**src/rtl/mcp300x_scanner.sv**
```systemverilog
// Round-robin scan engine for MCP3004/3008 SPI A/D converters with a per-channel result bank.
// Define MCP300X_SCAN_AVG_EN to store the average of every four conversions per channel.
module mcp300x_scanner #(
  parameter int unsigned DIVIDER     = 12,
  parameter int unsigned N_CHN       = 8,
  parameter int unsigned CS_HI_TICKS = 2
) (
  input  logic             clk_i,
  input  logic             rst_ni,
  input  logic             run_i,
  input  logic             single_i,
  input  logic [N_CHN-1:0] chn_mask_i,
  input  logic [2:0]       rd_chn_i,
  output logic [9:0]       rd_data_o,
  output logic [N_CHN-1:0] valid_o,
  output logic             eoc_o,
  output logic [2:0]       eoc_chn_o,
  output logic             busy_o,
  output logic             ad_ncs_o,
  output logic             ad_clk_o,
  output logic             ad_din_o,
  input  logic             ad_dout_i
);

  localparam int unsigned DivW     = (DIVIDER > 1) ? $clog2(DIVIDER) : 1;
  localparam int unsigned HiW      = (CS_HI_TICKS > 1) ? $clog2(CS_HI_TICKS + 1) : 1;
  localparam logic [5:0]  LastHalf = 6'd33;

  typedef enum logic [2:0] {StIdle, StSetup, StShift, StDone, StCsHi} state_e;

  // ---------------------------------------------------------------------------
  // SPI half-period tick
  // ---------------------------------------------------------------------------
  logic [DivW-1:0] div_q;
  logic            tick;

  assign tick = (div_q == DivW'(DIVIDER - 1));

  always_ff @(posedge clk_i or negedge rst_ni) begin
    if (!rst_ni) begin
      div_q <= '0;
    end else if (tick) begin
      div_q <= '0;
    end else begin
      div_q <= div_q + 1'b1;
    end
  end

  // ---------------------------------------------------------------------------
  // Channel selection
  // ---------------------------------------------------------------------------
  function automatic logic [2:0] next_chn(input logic [2:0] cur, input logic [N_CHN-1:0] mask);
    logic       found;
    logic [2:0] res;
    found = 1'b0;
    res   = cur;
    for (int i = 0; i < int'(N_CHN); i++) begin
      if (!found && mask[i] && (i > int'(cur))) begin
        res   = 3'(i);
        found = 1'b1;
      end
    end
    // Nothing above the current channel: wrap to the lowest enabled one.
    for (int i = 0; i < int'(N_CHN); i++) begin
      if (!found && mask[i]) begin
        res   = 3'(i);
        found = 1'b1;
      end
    end
    return res;
  endfunction

  state_e          state_q;
  logic [5:0]      half_q;
  logic [HiW-1:0]  hi_q;
  logic [2:0]      chn_q;
  logic [9:0]      sr_q;
  logic            ncs_q;
  logic            sclk_q;
  logic            din_q;
  logic            busy_q;
  logic [2:0]      chn_nxt;
  logic            start_ok;
  logic [4:0]      rise_k;
  logic            din_nxt;

  assign chn_nxt  = next_chn(chn_q, chn_mask_i);
  assign start_ok = run_i && (|chn_mask_i);
  assign rise_k   = half_q[5:1];

  // Command bit presented on fall k, sampled by the A/D on rise k+1.
  always_comb begin
    din_nxt = 1'b0;
    case (rise_k)
      5'd0:    din_nxt = single_i;
      5'd1:    din_nxt = chn_q[2];
      5'd2:    din_nxt = chn_q[1];
      5'd3:    din_nxt = chn_q[0];
      default: din_nxt = 1'b0;
    endcase
  end

  // ---------------------------------------------------------------------------
  // Frame sequencer; half_q counts SCLK half periods (even = rise, odd = fall)
  // ---------------------------------------------------------------------------
  always_ff @(posedge clk_i or negedge rst_ni) begin
    if (!rst_ni) begin
      state_q <= StIdle;
      half_q  <= '0;
      hi_q    <= '0;
      chn_q   <= 3'(N_CHN - 1);
      sr_q    <= '0;
      ncs_q   <= 1'b1;
      sclk_q  <= 1'b0;
      din_q   <= 1'b0;
      busy_q  <= 1'b0;
    end else if (tick) begin
      unique case (state_q)
        StIdle: begin
          if (start_ok) begin
            chn_q   <= chn_nxt;
            ncs_q   <= 1'b0;
            busy_q  <= 1'b1;
            din_q   <= 1'b1;
            state_q <= StSetup;
          end
        end
        StSetup: begin
          sclk_q  <= 1'b1;
          half_q  <= 6'd1;
          state_q <= StShift;
        end
        StShift: begin
          half_q <= half_q + 6'd1;
          if (half_q[0]) begin
            sclk_q <= 1'b0;
            din_q  <= din_nxt;
            if (half_q == LastHalf) begin
              state_q <= StDone;
            end
          end else begin
            sclk_q <= 1'b1;
            if (rise_k >= 5'd7) begin
              sr_q <= {sr_q[8:0], ad_dout_i};
            end
          end
        end
        StDone: begin
          ncs_q   <= 1'b1;
          busy_q  <= 1'b0;
          hi_q    <= '0;
          state_q <= StCsHi;
        end
        StCsHi: begin
          if (hi_q == HiW'(CS_HI_TICKS - 1)) begin
            if (start_ok) begin
              chn_q   <= chn_nxt;
              ncs_q   <= 1'b0;
              busy_q  <= 1'b1;
              din_q   <= 1'b1;
              state_q <= StSetup;
            end else begin
              state_q <= StIdle;
            end
          end else begin
            hi_q <= hi_q + 1'b1;
          end
        end
        default: state_q <= StIdle;
      endcase
    end
  end

  assign ad_ncs_o = ncs_q;
  assign ad_clk_o = sclk_q;
  assign ad_din_o = din_q;
  assign busy_o   = busy_q;

  // ---------------------------------------------------------------------------
  // Result bank
  // ---------------------------------------------------------------------------
  logic             wr_en;
  logic [9:0]       res_q [N_CHN];
  logic [N_CHN-1:0] valid_q;
  logic             eoc_q;
  logic [2:0]       eoc_chn_q;
  logic [9:0]       rd_data_q;

  assign wr_en = tick && (state_q == StDone);

`ifdef MCP300X_SCAN_AVG_EN
  logic [11:0] acc_q [N_CHN];
  logic [1:0]  cnt_q [N_CHN];
  logic [11:0] acc_sum;

  assign acc_sum = acc_q[chn_q] + {2'b00, sr_q};

  always_ff @(posedge clk_i or negedge rst_ni) begin
    if (!rst_ni) begin
      for (int i = 0; i < int'(N_CHN); i++) begin
        res_q[i] <= '0;
        acc_q[i] <= '0;
        cnt_q[i] <= '0;
      end
      valid_q   <= '0;
      eoc_q     <= 1'b0;
      eoc_chn_q <= '0;
    end else begin
      eoc_q <= 1'b0;
      if (wr_en) begin
        if (cnt_q[chn_q] == 2'd3) begin
          res_q[chn_q]   <= acc_sum[11:2];
          acc_q[chn_q]   <= '0;
          cnt_q[chn_q]   <= '0;
          valid_q[chn_q] <= 1'b1;
          eoc_q          <= 1'b1;
          eoc_chn_q      <= chn_q;
        end else begin
          acc_q[chn_q] <= acc_sum;
          cnt_q[chn_q] <= cnt_q[chn_q] + 2'd1;
        end
      end
    end
  end
`else
  always_ff @(posedge clk_i or negedge rst_ni) begin
    if (!rst_ni) begin
      for (int i = 0; i < int'(N_CHN); i++) begin
        res_q[i] <= '0;
      end
      valid_q   <= '0;
      eoc_q     <= 1'b0;
      eoc_chn_q <= '0;
    end else begin
      eoc_q <= 1'b0;
      if (wr_en) begin
        res_q[chn_q]   <= sr_q;
        valid_q[chn_q] <= 1'b1;
        eoc_q          <= 1'b1;
        eoc_chn_q      <= chn_q;
      end
    end
  end
`endif

  // A read colliding with a write returns the pre-write value.
  always_ff @(posedge clk_i or negedge rst_ni) begin
    if (!rst_ni) begin
      rd_data_q <= '0;
    end else if (32'(rd_chn_i) < N_CHN) begin
      rd_data_q <= res_q[rd_chn_i];
    end else begin
      rd_data_q <= '0;
    end
  end

  assign rd_data_o = rd_data_q;
  assign valid_o   = valid_q;
  assign eoc_o     = eoc_q;
  assign eoc_chn_o = eoc_chn_q;

endmodule

```
**config.mk**
```make
export PLATFORM = ihp-sg13g2
export DESIGN_NAME = mcp300x_scanner
export DESIGN_NICKNAME = d
export VERILOG_FILES = /design/src/rtl/mcp300x_scanner.sv
export SDC_FILE = /design/constraint.sdc
export NUM_CORES = 1
export LEC_CHECK = 0
export BUFFER_PORTS_ARGS = -buffer_cell sg13g2_buf_4
export CORE_UTILIZATION = 30
export DETAILED_ROUTE_END_ITERATION = 7
export PLACE_DENSITY = 0.57
export SYNTH_ARGS = -nofsm -noshare
export SYNTH_HDL_FRONTEND = slang
export SYNTH_SLANG_ARGS = --single-unit
```
**constraint.sdc**
```tcl
create_clock -name clk_i -period 1.2 [get_ports clk_i]
set_clock_uncertainty 0.05 [all_clocks]
set_input_delay 0.24 -clock clk_i [delete_from_list [all_inputs] [get_ports clk_i]]
set_output_delay 0.24 -clock clk_i [all_outputs]
set_load 0.005 [all_outputs]
```
**ihp-sg13g2_excerpts/config.mk**
```make
# Excerpt of ihp-sg13g2/config.mk
# A value set with ?= is a default, which the design's own settings replace.
export DONT_USE_CELLS += \
sg13g2_lgcp_1 \
sg13g2_sighold \
sg13g2_slgcp_1 \
sg13g2_dfrbp_2
export MIN_ROUTING_LAYER    ?= Metal2
export MAX_ROUTING_LAYER    ?= Metal5
```
**ihp-sg13g2_excerpts/tech.lef**
```lef
# Excerpt of ihp-sg13g2/lef/sg13g2_tech.lef
LAYER Metal1
  TYPE ROUTING ;
  DIRECTION HORIZONTAL ;
  PITCH 0.42 ;
  WIDTH 0.16 ;
END Metal1
LAYER Metal2
  TYPE ROUTING ;
  DIRECTION VERTICAL ;
  PITCH 0.48 ;
  WIDTH 0.20 ;
END Metal2
LAYER Metal3
  TYPE ROUTING ;
  DIRECTION HORIZONTAL ;
  PITCH 0.42 ;
  WIDTH 0.20 ;
END Metal3
LAYER Metal4
  TYPE ROUTING ;
  DIRECTION VERTICAL ;
  PITCH 0.48 ;
  WIDTH 0.20 ;
END Metal4
LAYER Metal5
  TYPE ROUTING ;
  DIRECTION HORIZONTAL ;
  PITCH 0.42 ;
  WIDTH 0.20 ;
END Metal5
# Excerpt of ihp-sg13g2/lef/sg13g2_stdcell.lef
SITE CoreSite
  CLASS CORE ;
  SIZE 0.48 BY 3.78 ;
END CoreSite
```
**ihp-sg13g2_excerpts/setRC.tcl**
```tcl
# Excerpt of ihp-sg13g2/setRC.tcl
# kohm/um and pF/um, for estimates until the routed wires are extracted.
set_layer_rc -layer Metal2 -resistance 2.53519E-03 -capacitance 1.69121E-04
set_layer_rc -layer Metal3 -resistance 1.54329E-03 -capacitance 1.82832E-04
set_layer_rc -layer Metal4 -resistance 6.31424E-04 -capacitance 1.66454E-04
set_layer_rc -layer Metal5 -resistance 6.84051E-04 -capacitance 8.57431E-05
set_wire_rc -signal -resistance 2.07259E-03 -capacitance 1.73072E-04
set_wire_rc -clock -resistance 2.48603E-03 -capacitance 1.44812E-04
```
**ihp-sg13g2_excerpts/cells.lib**
```liberty
/* An excerpt, not the whole library; the values are those that the flow read. Cells: for some kinds
   of gate, the type with the most total area after synthesis of the first run. It also covers part
   of the worst setup path after synthesis of the first run. Delay tables are given for some arcs of
   that path. Other cells, attributes and tables are omitted. */
/* ihp-sg13g2/lib/sg13g2_stdcell_typ_1p20V_25C.lib */
library (sg13g2_stdcell_typ_1p20V_25C) {
  delay_model : table_lookup;
  capacitive_load_unit (1,pf);
  leakage_power_unit : "1pW";
  time_unit : "1ns";
  voltage_unit : "1V";
  input_threshold_pct_fall : 50;
  input_threshold_pct_rise : 50;
  nom_temperature : 25;
  nom_voltage : 1.2;
  output_threshold_pct_fall : 50;
  output_threshold_pct_rise : 50;
  slew_lower_threshold_pct_fall : 20;
  slew_lower_threshold_pct_rise : 20;
  slew_upper_threshold_pct_fall : 80;
  slew_upper_threshold_pct_rise : 80;
  operating_conditions (sg13g2_stdcell_typ_1p20V_25C) {
    process : 1;
    temperature : 25;
    voltage : 1.2;
  }
  lu_table_template (TIMING_DELAY_7x7ds1) {
    variable_1 : input_net_transition;
    variable_2 : total_output_net_capacitance;
  }
  cell (sg13g2_a21oi_1) {
    area : 9.072;
    cell_leakage_power : 114.477;
    pin (Y) {
      direction : "output";
      function : "!((A1*A2)+B1)";
    }
    pin (A1) {
      direction : "input";
      capacitance : 0.00301392;
      rise_capacitance : 0.00298592;
      fall_capacitance : 0.00304192;
    }
    pin (A2) {
      direction : "input";
      capacitance : 0.00304949;
      rise_capacitance : 0.00309582;
      fall_capacitance : 0.00300316;
    }
    pin (B1) {
      direction : "input";
      capacitance : 0.00287829;
      rise_capacitance : 0.0029488;
      fall_capacitance : 0.00280779;
    }
  }
  cell (sg13g2_buf_1) {
    area : 7.2576;
    cell_leakage_power : 110.317;
    pin (X) {
      direction : "output";
      function : "A";
    }
    pin (A) {
      direction : "input";
      capacitance : 0.00226339;
      rise_capacitance : 0.00229273;
      fall_capacitance : 0.00223405;
    }
  }
  cell (sg13g2_dfrbpq_1) {
    area : 48.9888;
    cell_leakage_power : 510.516;
    pin (Q) {
      direction : "output";
      function : "IQ";
      timing () {
        related_pin : "CLK";
        timing_sense : non_unate;
        timing_type : rising_edge;
        cell_rise (TIMING_DELAY_7x7ds1) {
          index_1 ("0.0186, 0.0966, 0.174, 0.3294, 0.6408, 1.263, 2.5074");
          index_2 ("0.001, 0.0234, 0.039, 0.0648, 0.108, 0.18, 0.3");
          values ( \
            "0.156312, 0.221556, 0.264872, 0.336742, 0.456284, 0.655461, 0.98727", \
            "0.193883, 0.259702, 0.303134, 0.374646, 0.494267, 0.693571, 1.02603", \
            "0.219552, 0.28525, 0.328671, 0.400172, 0.519756, 0.718981, 1.05283", \
            "0.258003, 0.323679, 0.367198, 0.438686, 0.558207, 0.75734, 1.0894", \
            "0.313349, 0.378983, 0.422406, 0.494019, 0.613563, 0.812697, 1.14462", \
            "0.389671, 0.455303, 0.498808, 0.570266, 0.689911, 0.889149, 1.22102", \
            "0.492522, 0.55849, 0.601935, 0.673454, 0.793027, 0.992345, 1.32417" \
          );
        }
      }
    }
    pin (CLK) {
      direction : "input";
      capacitance : 0.00276968;
      rise_capacitance : 0.00296935;
      fall_capacitance : 0.00253673;
    }
    pin (D) {
      direction : "input";
      capacitance : 0.00141962;
      rise_capacitance : 0.00140953;
      fall_capacitance : 0.00142972;
    }
    pin (RESET_B) {
      direction : "input";
      capacitance : 0.00508666;
      rise_capacitance : 0.00509659;
      fall_capacitance : 0.00507838;
    }
    ff (IQ,IQN) {
      clear : "RESET_B'";
      clocked_on : "CLK";
      next_state : "D";
    }
  }
  cell (sg13g2_mux2_1) {
    area : 18.144;
    cell_leakage_power : 246.339;
    pin (X) {
      direction : "output";
      function : "(!S*A0)+(S*A1)";
    }
    pin (A0) {
      direction : "input";
      capacitance : 0.00278055;
      rise_capacitance : 0.00282301;
      fall_capacitance : 0.00273808;
    }
    pin (A1) {
      direction : "input";
      capacitance : 0.00288461;
      rise_capacitance : 0.0029269;
      fall_capacitance : 0.00284232;
    }
    pin (S) {
      direction : "input";
      capacitance : 0.00505031;
      rise_capacitance : 0.00509659;
      fall_capacitance : 0.00500403;
    }
  }
  cell (sg13g2_nand2_2) {
    area : 10.8864;
    pin (Y) {
      direction : "output";
      function : "!(A*B)";
      timing () {
        related_pin : "B";
        timing_sense : negative_unate;
        timing_type : combinational;
        cell_fall (TIMING_DELAY_7x7ds1) {
          index_1 ("0.0186, 0.0966, 0.174, 0.3294, 0.6408, 1.263, 2.5074");
          index_2 ("0.001, 0.0468, 0.078, 0.1296, 0.216, 0.36, 0.6");
          values ( \
            "0.0335398, 0.133185, 0.199677, 0.309473, 0.493418, 0.799786, 1.31017", \
            "0.0573555, 0.170153, 0.237361, 0.347459, 0.53152, 0.838136, 1.34871", \
            "0.0707263, 0.201703, 0.271956, 0.383336, 0.567648, 0.874229, 1.38559", \
            "0.0874377, 0.253501, 0.332187, 0.450887, 0.638709, 0.946017, 1.45676", \
            "0.109149, 0.33448, 0.431088, 0.567201, 0.771483, 1.08904, 1.60204", \
            "0.141235, 0.454795, 0.580609, 0.752435, 0.993675, 1.34648, 1.8855", \
            "0.190172, 0.620193, 0.797667, 1.02807, 1.33693, 1.76615, 2.37824" \
          );
        }
      }
    }
    pin (A) {
      direction : "input";
      capacitance : 0.00559162;
      rise_capacitance : 0.00568422;
      fall_capacitance : 0.00549903;
    }
    pin (B) {
      direction : "input";
      capacitance : 0.00571313;
      rise_capacitance : 0.00595231;
      fall_capacitance : 0.00547395;
    }
  }
  cell (sg13g2_o21ai_1) {
    area : 9.072;
    cell_leakage_power : 126.64;
    pin (Y) {
      direction : "output";
      function : "!((A1+A2)*B1)";
    }
    pin (A1) {
      direction : "input";
      capacitance : 0.00337155;
      rise_capacitance : 0.00346418;
      fall_capacitance : 0.00327892;
    }
    pin (A2) {
      direction : "input";
      capacitance : 0.0033406;
      rise_capacitance : 0.00352754;
      fall_capacitance : 0.00315366;
    }
    pin (B1) {
      direction : "input";
      capacitance : 0.00320963;
      rise_capacitance : 0.00329962;
      fall_capacitance : 0.00311964;
    }
  }
  cell (sg13g2_or2_1) {
    area : 9.072;
    pin (X) {
      direction : "output";
      function : "(A+B)";
      timing () {
        related_pin : "B";
        timing_sense : positive_unate;
        timing_type : combinational;
        cell_fall (TIMING_DELAY_7x7ds1) {
          index_1 ("0.0186, 0.0966, 0.174, 0.3294, 0.6408, 1.263, 2.5074");
          index_2 ("0.001, 0.0234, 0.039, 0.0648, 0.108, 0.18, 0.3");
          values ( \
            "0.0860163, 0.150795, 0.186651, 0.244755, 0.340859, 0.500857, 0.767174", \
            "0.117977, 0.183621, 0.219802, 0.277703, 0.373874, 0.533891, 0.800031", \
            "0.140645, 0.207804, 0.244218, 0.302437, 0.398807, 0.558768, 0.825166", \
            "0.173712, 0.24389, 0.280525, 0.338969, 0.435678, 0.595908, 0.862273", \
            "0.219241, 0.296161, 0.333912, 0.39195, 0.488291, 0.648049, 0.914875", \
            "0.278542, 0.368128, 0.406942, 0.465618, 0.561354, 0.720658, 0.987016", \
            "0.355177, 0.464747, 0.507278, 0.568846, 0.667107, 0.827075, 1.09223" \
          );
        }
      }
    }
    pin (A) {
      direction : "input";
      capacitance : 0.00246875;
      rise_capacitance : 0.0024593;
      fall_capacitance : 0.00247819;
    }
    pin (B) {
      direction : "input";
      capacitance : 0.00229712;
      rise_capacitance : 0.00234896;
      fall_capacitance : 0.00224527;
    }
  }
}
```
# Word-level counts from Yosys, hierarchy flattened
# Cells that the tools add are included.
[op_classes]
n_eq_ne = 15
magnitude_cmp = 13
reduce_logical = 54
n_mux = 64
n_bitwise = 4
n_addsub = 3
[ops]
columns = ["operator", "count"]
rows = [
  ["$bwmux W80", 1],
  ["$mux W3", 21],
  ["$bmux W10 S3", 1],
  ["$demux W10 S3", 1],
  ["$mux W10", 3],
  ["$logic_and A1 B1 Y1", 25],
  ["$mux W1", 25],
  ["$pmux W3 S5", 1],
  ["$logic_not A1 Y1", 14],
  ["$gt A3 B3 Y1 const A", 4],
  ["$pmux W6 S2", 1],
  ["$eq A5 B2 Y1 const B", 2],
  ["$ne A2 B2 Y1 const B", 5],
  ["$pmux W1 S3", 3],
  ["$reduce_and A3 Y1", 3],
  ["$ge A4 B4 Y1 const B", 2],
  ["$not A3 Y4", 2],
  ["$or A8 B8 Y8", 1],
  ["$reduce_and A4 Y1", 2],
  ["$reduce_or A8 Y1", 1],
  ["$add A6 B1 Y6 const B", 1],
  ["$eq A3 B2 Y1 const B", 2],
  ["$eq A6 B6 Y1 const B", 1],
  ["$gt A2 B3 Y1 const A", 2],
  ["26 further kinds", 29],
]
[word_totals]
output_inout_bits = 26
input_bits = 16
reg_bits = 134

# Logic depth before layout (Yosys ltp)
# Gate-level depths: netlist of the first run.
[depth]
word_depth = 54
mapped_depth = 8
depth_no_buf = 6

# Worst setup path before layout of the first run
# Ideal clock, no wire load.
[synth_path]
path_type = "reg-to-reg"
startpoint = "reg state_q[1]"
endpoint = "reg sr_q[1]"
arrival_ns = 1.053
path_stages_with_launch = 9
setup_slack_ns = -0.026
setup_time_ns = 0.122
cell_sequence = "dfrbpq_1 > buf_8 > nor2b_2 > nand2_2 > or2_1 > buf_2 > nor3_2 > buf_8 > mux2_1"
[synth_between]
elab_chain_len = 2
[synth_rtl]
columns = ["element", "line", "rtl"]
rows = [
  ["start: declaration", "73", "state_e state_q;"],
  ["start signal: assignment", "108", "state_q <= StIdle;"],
  ["start signal: assignment", "125", "state_q <= StSetup;"],
  ["start signal: assignment", "131", "state_q <= StShift;"],
  ["$eq A3 B2 Y1", "118", "unique case (state_q)"],
  ["$reduce_and A4 Y1 (no source line)", "--", ""],
  ["end signal: assignment", "144", "sr_q <= {sr_q[8:0], ad_dout_i};"],
  ["end: declaration", "77", "logic [9:0] sr_q;"],
]
# No other way between the ends.
# A chain may end at the register's enable or synchronous reset.

# Final worst setup path of the first run
[layout_path]
startpoint = "reg div_q[2]"
endpoint = "reg chn_q[1]"
[layout_between]
elab_chain_len = 2
[layout_rtl]
columns = ["element", "line", "rtl"]
rows = [
  ["start: declaration", "34", "logic [DivW-1:0] div_q;"],
  ["start signal: assignment", "45", "div_q <= div_q + 1'b1;"],
  ["$eq A4 B4 Y1", "37", "assign tick = (div_q == DivW'(DIVIDER - 1));"],
  ["$reduce_and A3 Y1 (no source line)", "--", ""],
  ["end signal: assignment", "111", "chn_q <= 3'(N_CHN - 1);"],
  ["end signal: assignment", "121", "chn_q <= chn_nxt;"],
  ["end signal: assignment", "157", "chn_q <= chn_nxt;"],
  ["end: declaration", "76", "logic [2:0] chn_q;"],
]
# No other way between the ends.

# Cells and area after synthesis of the first run, for the excerpt's cell types
[synth_cells_by_type]
columns = ["cell_type", "count", "area_um2"]
rows = [
  ["dfrbpq_1", 133, 6515.5],
  ["mux2_1", 103, 1868.8],
  ["o21ai_1", 25, 226.8],
  ["buf_1", 24, 174.2],
  ["a21oi_1", 19, 172.4],
  ["or2_1", 12, 108.9],
  ["nand2_2", 3, 32.7],
  ["types not in the excerpt (28)", 141, 2070.1],
  ["all cells", 460, 11169.3],
]

# Cell delays on the worst setup path before layout of the first run
# Ideal clock, no wire load.
[synth_launch]
path_type = "reg-to-reg"
launch_clk_at_ns = 0.0000
[synth_arcs]
columns = ["cell_type", "pins", "edges", "input_slew_ns", "fanout", "load_cap_pF", "cell_delay_ns"]
rows = [
  ["dfrbpq_1", "CLK->Q", "rise->rise", 0.0000, 1, 0.0087, 0.1698],
  ["buf_8", "A->X", "rise->rise", 0.0467, 9, 0.0284, 0.0803],
  ["nor2b_2", "B_N->Y", "rise->rise", 0.0288, 4, 0.0153, 0.1258],
  ["nand2_2", "B->Y", "rise->fall", 0.0812, 9, 0.0262, 0.1132],
  ["or2_1", "B->X", "fall->fall", 0.0965, 1, 0.0026, 0.1225],
  ["buf_2", "A->X", "fall->fall", 0.0282, 6, 0.0199, 0.0910],
  ["nor3_2", "C->Y", "fall->rise", 0.0433, 1, 0.0087, 0.0889],
  ["buf_8", "A->X", "rise->rise", 0.0941, 10, 0.0510, 0.1123],
  ["mux2_1", "S->X", "rise->fall", 0.0414, 1, 0.0014, 0.1496],
]
[synth_path_end]
arrival_ns = 1.0534
required_ns = 1.0278
setup_slack_ns = -0.0257

==> results.txt, run 1 <==
Run status: finished with violations
Violated checks: fanout limit, setup timing
Post-Layout Cell Count: 648
Fin crit share: 108.8%
Layout area overhead: 29.60%
Ports: 42
Initial Util: 30.70%
Top cell by count, worst path: buf_1
1st-pass router iterations: 4
Final WL: 19850 µm
Worst path arrival time: 1.51 ns
Final setup violation count: 77
CTS tree: done
Tapcells: 0
Clk pin slew, worst setup/hold paths: 0.03 ns
Footprint of the multi-input gates: 0.004144 mm²
Dpl cells: 571
Port Buf Inserts: 41
Core area: 0.03638 mm²
Clk buf depth: 3
Post-DR vias/cell: 6.392
Fin util: 39.79%
Worst skew pair latency: 0.37 ns
Pins over their fanout limit: 1
CTS Sinks: 133
Cell Rows: 50
Crit-path max FO: 5
First DRT Iteration DRCs: 150
Endpoints failing hold: 0
Antenna Nets Post-Route: 0
Vias in the first global route: 4627
Mean Syn Cell Area: 24.28 µm²
Filler instances: 2123
Yosys reg bits: 133
PD cells: 866.2 mW/mm²
Largest net degree at the start of global routing: 17
Htree depth: 5
Worst setup margin: -0.1052 ns
WHS: 0.04424 ns
Ys Warns: 1
Seq/Total Area, Yosys: 58.33%
Post-Syn Instances: 460
Primary FF master, synth: dfrbpq_1
Post-route DRC violation count: 0
Max incr delay on CP: 0.29 ns
Mapped Nets: 476
Global-route wire length before repair: 30900 µm
Layout cell share with drive strength beyond 1: 27.47%
Dpl ws: -0.08534 ns
Sequential Area: 0.006523 mm²
Crit-path slowest cell: or4_1
Fmax: 766.2 MHz
Slew @ Worst Pin: 0.2243 ns
DR WL/cell: 30.63 µm
Worst Setup Start Kind: flip-flop
Post-Syn Area: 0.01117 mm²
CTS Buf Count: 49
Die ar.: 0.05196 mm²
Peak supply drop: 0.008124 V
Max-cap viol count: 0
Die Height: 228.0 µm
Tot Pwr: 12540 µW
P_leak: 1.496 µW
Grt total ovfl: 0
Fin crit period: 1.305 ns
RSZ-0062 raised after global routing: yes
Die W: 228.0 µm
Clk root buf: buf_8
Critical Path End Type: flip-flop
ANT cells: 0
Initial antenna violation count: 0
Slew HR: 91.05%
DP HPWL: 14160 µm
HP Class: in2async
Internal reg-to-reg setup slack: -0.11 ns
Routed vias: 4142
CP required: 1.40 ns
Crit-path cells: nand2b_2 -> buf_1 -> or2_1 -> buf_2 -> or4_1 -> buf_1 -> mux2_1
Leading cell types in the layout, fill and taps excluded: 129 x dfrbpq_1, 103 x mux2_1, 70 x buf_1
Overall routing resource usage: 5.212%
Fin nets: 661
Netlist cell types: 35
Most common cell after layout, fill and taps aside: dfrbpq_1
Slew Limit Fails: 0
GPL Wtd Cong: 0.5078
Classification of the worst setup path: reg2reg
[cells by family (layout without fill, tap and decap cells)]
kind of cell / Yosys count / after routing / share of synthesized area, %
AO/OA/AOI/OAI: 56 / 56 / 4.937
XOR/XNOR: 2 / 2 / 0.2599
buffers and inverters: 60 / 248 / 5.117
flip-flops: 133 / 133 / 58.33
multiplexers: 124 / 124 / 23.90
AND/OR/NAND/NOR: 85 / 85 / 7.456
[power by group]
part | switching [µW] | total, µW | internal, µW
Combinational | 396 | 758 | 362
Clock | 1610 | 5560 | 3960
Sequential | 71.2 | 6220 | 6150
Total | 2070 | 12500 | 10500
[cells in the mapped netlist, types with 8 or more instances]
cell type | number | area share [%]
a21oi_1 | 19 | 1.5
nand3_1 | 8 | 0.65
nand2_1 | 12 | 0.78
or2_1 | 12 | 0.97
mux4_1 | 21 | 7.2
dfrbpq_1 | 133 | 58
o21ai_1 | 25 | 2.0
buf_1 | 24 | 1.6
nor3_1 | 10 | 0.81
inv_1 | 17 | 0.83
mux2_1 | 103 | 17
[stage by stage]
stage,instance area [µm²],TNS [ns]
2_1_floorplan,11170,-0.3175
5_1_grt,14480,-11.89
3_3_place_gp,12390,-0.8655
6_report,14480,-3.489
3_5_place_dp,12390,-1.378
4_1_cts,14030,-0.1840
[layer usage]
layer / part of all wire [%] / GRT usage (%) / routed length (µm)
Metal4: 2.1 / 0 / 421
Metal2: 51 / 12.08 / 10090
Metal5: 0.025 / 0 / 5
Metal3: 47 / 9.031 / 9325
[worst max-delay path: cells and delay by family, from the launching register on]
family                 cells  cell delay (ns)
and+or+nand+nor            3             0.55
DFF                        1             0.17
buffers and inverters      3             0.29
muxes                      1             0.12
[state kept, by name, summed over array words and instances, names as in the netlist, 2 cells and up]
register	flops
valid_o	8
div_q	4
rd_data_o	10
chn_q	3
sr_q	10
res_q	80
state_q	3
eoc_chn_o	3
hi_q	2
half_q	6
[cell type report]
| cell class | instances | area share (%) |
|---|---|---|
| Clock buffer | 49 | 10.39 |
| Clock inverter | 5 | 0.1880 |
| Inverter | 18 | 0.7145 |
| Multi-Input combinational cell | 267 | 28.63 |
| Sequential cell | 133 | 45.06 |
| Timing Repair Buffer | 176 | 15.02 |
[final timing paths]
check | start | to | cells after the start
setup / recovery | div_q[2] | chn_q[1] | 7
hold / removal | rst_ni | sr_q[9] | 1
min in group clk_i | chn_mask_i[0] | chn_q[0] | 3
setup reg to reg | div_q[2] | chn_q[1] | 7
max in group asynchronous | rst_ni | res_q[75] | 3
hold reg to reg | valid_o[1] | valid_o[1] | 1
[repair_timing]
| action | in CTS | in global routing |
|---|---|---|
| endpoints found under the setup margin | 51 | 107 |
| hold buffers | 0 | 2 |
| gates resized for setup | 5 | 45 |
| setup buffers | 9 | 17 |
| endpoints found under the hold margin | 0 | 3 |
| pin swaps | 5 | 8 |
(Power assumes the default switching activity.)
==> run 2: changes to the inputs <==
--- a/config.mk
+++ b/config.mk
@@ -6,9 +6,9 @@
 export NUM_CORES = 1
 export LEC_CHECK = 0
 export BUFFER_PORTS_ARGS = -buffer_cell sg13g2_buf_4
+export CORE_ASPECT_RATIO = 0.5
 export CORE_UTILIZATION = 30
 export DETAILED_ROUTE_END_ITERATION = 7
-export PLACE_DENSITY = 0.57
 export SYNTH_ARGS = -nofsm -noshare
 export SYNTH_HDL_FRONTEND = slang
 export SYNTH_SLANG_ARGS = --single-unit
==> run 2 against run 1 <==
Critical path depth unchanged. Via count decreased by 2.2%. Largest power group unchanged. Highest routed layer unchanged. Routed wire length decreased by 2.6%. Total power increased by 0.28%. Final cell count decreased by 1.9%. Combinational power increased by 3.4%. Non-clock buffer count decreased by 12. Clock power about the same. The flow still finishes with violations (fanout limit, setup timing). Global-route usage decreased by 0.25 points. Sequential power about the same.
==> results.txt, run 2 (synthesis gave the netlist of run 1 again) <==
Sw Ratio: 16.62%
Max-cap viol count: 0
Ports: 42
Cell Rows: 35
Post-Layout Cell Count: 636
Critical Path End Type: flip-flop
Run status: finished with violations
Clock power share: 44.4%
Fmax: 796.7 MHz
Vias in the first global route: 4455
PD cells: 882.5 mW/mm²
Clk buf depth: 3
Core area: 0.03601 mm²
Overall routing resource usage: 4.964%
P_int: 10480 µW
Layout area overhead: 27.55%
Endpoints failing hold: 0
P_sw: 2090 µW
Final Cell Area: 0.01425 mm²
Die Height: 171.4 µm
Worst path arrival time: 1.45 ns
Register with the highest flop count: res_q
Peak supply drop: 0.008080 V
GPL Wtd Cong: 0.4473
Metal3 Use GR: 7.778%
Clk root buf: buf_8
Post-DR vias/cell: 6.369
Worst setup margin: -0.05522 ns
CTS Sinks: 133
ANT cells: 0
Fin crit share: 104.6%
Pins over their fanout limit: 1
Worst skew pair latency: 0.36 ns
Slew @ Worst Pin: 0.2523 ns
Filler instances: 2090
Clk pin slew, worst setup/hold paths: 0.02 ns
Most common cell after layout, fill and taps aside: dfrbpq_1
Antenna Nets Post-Route: 0
1st-pass router iterations: 4
Fin nets: 649
Metal3 WL post-DR: 8092 µm
Wire length on Metal2: 11010 µm
Initial antenna violation count: 0
Crit-path max FO: 4
Grt total ovfl: 0
Layout cell share with drive strength beyond 1: 25.31%
Port Buf Inserts: 41
Htree depth: 5
Final WL: 19330 µm
CP required: 1.39 ns
Tapcells: 0
Fin crit period: 1.255 ns
Classification of the worst setup path: reg2reg
DP HPWL: 13580 µm
Largest net degree at the start of global routing: 17
Global-route wire length before repair: 30770 µm
Combinational share of power: 6.2%
CTS Buf Count: 49
Leading cell types in the layout, fill and taps excluded: 132 x dfrbpq_1, 103 x mux2_1, 69 x buf_1
Violated checks: fanout limit, setup timing
Dpl cells: 565
GR Metal4 Demand/Resource: 0.03317%
Final setup violation count: 51
Slew Limit Fails: 0
HP Class: in2reg
RSZ-0062 raised after global routing: yes
Routed vias: 4051
Max reg flops: 80
Die ar.: 0.05278 mm²
Initial Util: 31.02%
Wire length on Metal4: 208 µm
First DRT Iteration DRCs: 177
P_leak: 1.486 µW
DP Area: 0.01245 mm²
Register share of total power: 49.4%
Slew HR: 89.94%
CTS tree: done
Gr busiest metal: Metal2
Post-route DRC violation count: 0
DR WL/cell: 30.39 µm
Metal2 usage: 12.57%
Worst Setup Start Kind: flip-flop
Die W: 307.9 µm
## run 2: changes by cell type in the layout (fill, tap and decap cells not counted), moves of 2 or more
cell,before,now
buf_16,19,16
buf_2,31,17
buf_4,48,56
dfrbpq_1,129,132
dfrbpq_2,4,1
dlygate4sd3_1,2,0
nor3_1,7,9
nor3_2,6,4
## run 2: power groups by stage
stage / Clock (µW) / Sequential, µW / Combinational (µW)
after CTS: 5640 / 6210 / 776
after global placement: 0 / 6250 / 755
after floorplan: 0 / 6220 / 447
after detailed placement: 0 / 6250 / 760
final: 5580 / 6210 / 784
after global routing: 5870 / 6220 / 857
## run 2: final cells by class
cell class,instances,area (µm²),share of cell area (%)
Inverter,18,99.79,0.7005
Clock buffer,49,1504,10.56
Sequential cell,133,6517,45.75
Timing Repair Buffer,164,1987,13.95
Multi-Input combinational cell,267,4111,28.86
Clock inverter,5,27.22,0.1910
## run 2: stage by stage
stage | setup TNS (ns) | util, % | setup WS, ns | power [µW] | hold WS [ns]
after floorplan | -0.3175 | - | -0.01969 | 6667 | 0.1951
after global placement | -0.4304 | 34.56 | -0.03437 | 7007 | 0.2273
after detailed placement | -1.429 | 34.56 | -0.06600 | 7015 | 0.2345
after CTS | -1.235 | 39.13 | -0.05500 | 12620 | 0.009248
after global routing | -6.236 | 39.57 | -0.1344 | 12950 | 0.0005640
final | -1.162 | 39.57 | -0.05522 | 12570 | 0.02417
## run 2: what timing repair did
action | in CTS | in global routing
setup buffers | 8 | 12
resized for setup | 10 | 14
hold buffers | 0 | 0
pin swaps | 4 | 10
endpoints found under the setup margin | 78 | 107
## run 2: path summary, 6_finish.rpt
path | end | slack [ns] | from | cells after the start
max | res_q[33] | -0.06 | div_q[2] | 7
min | sr_q[0] | 0.02 | ad_dout_i | 2
max reg2reg | res_q[33] | -0.06 | div_q[2] | 7
min reg2reg | valid_o[2] | 0.23 | valid_o[2] | 1
max in group asynchronous | valid_o[4] | 0.61 | rst_ni | 3
min in group asynchronous | busy_o | 0.05 | rst_ni | 1
## run 2: critical path, cell delays in order, from the launching register on
cell	delay, ns
dfrbpq_1	0.17
nand2b_2	0.11
nor2_2	0.07
nand3_1	0.11
buf_4	0.12
nor3_2	0.17
buf_2	0.17
mux2_1	0.17
## run 2: layer usage
metal | share of wire, % | up-vias
Metal1 | - | 2132
Metal2 | 57 | 1873
Metal3 | 42 | 40
Metal4 | 1.1 | 6
Metal5 | 0.052 | -
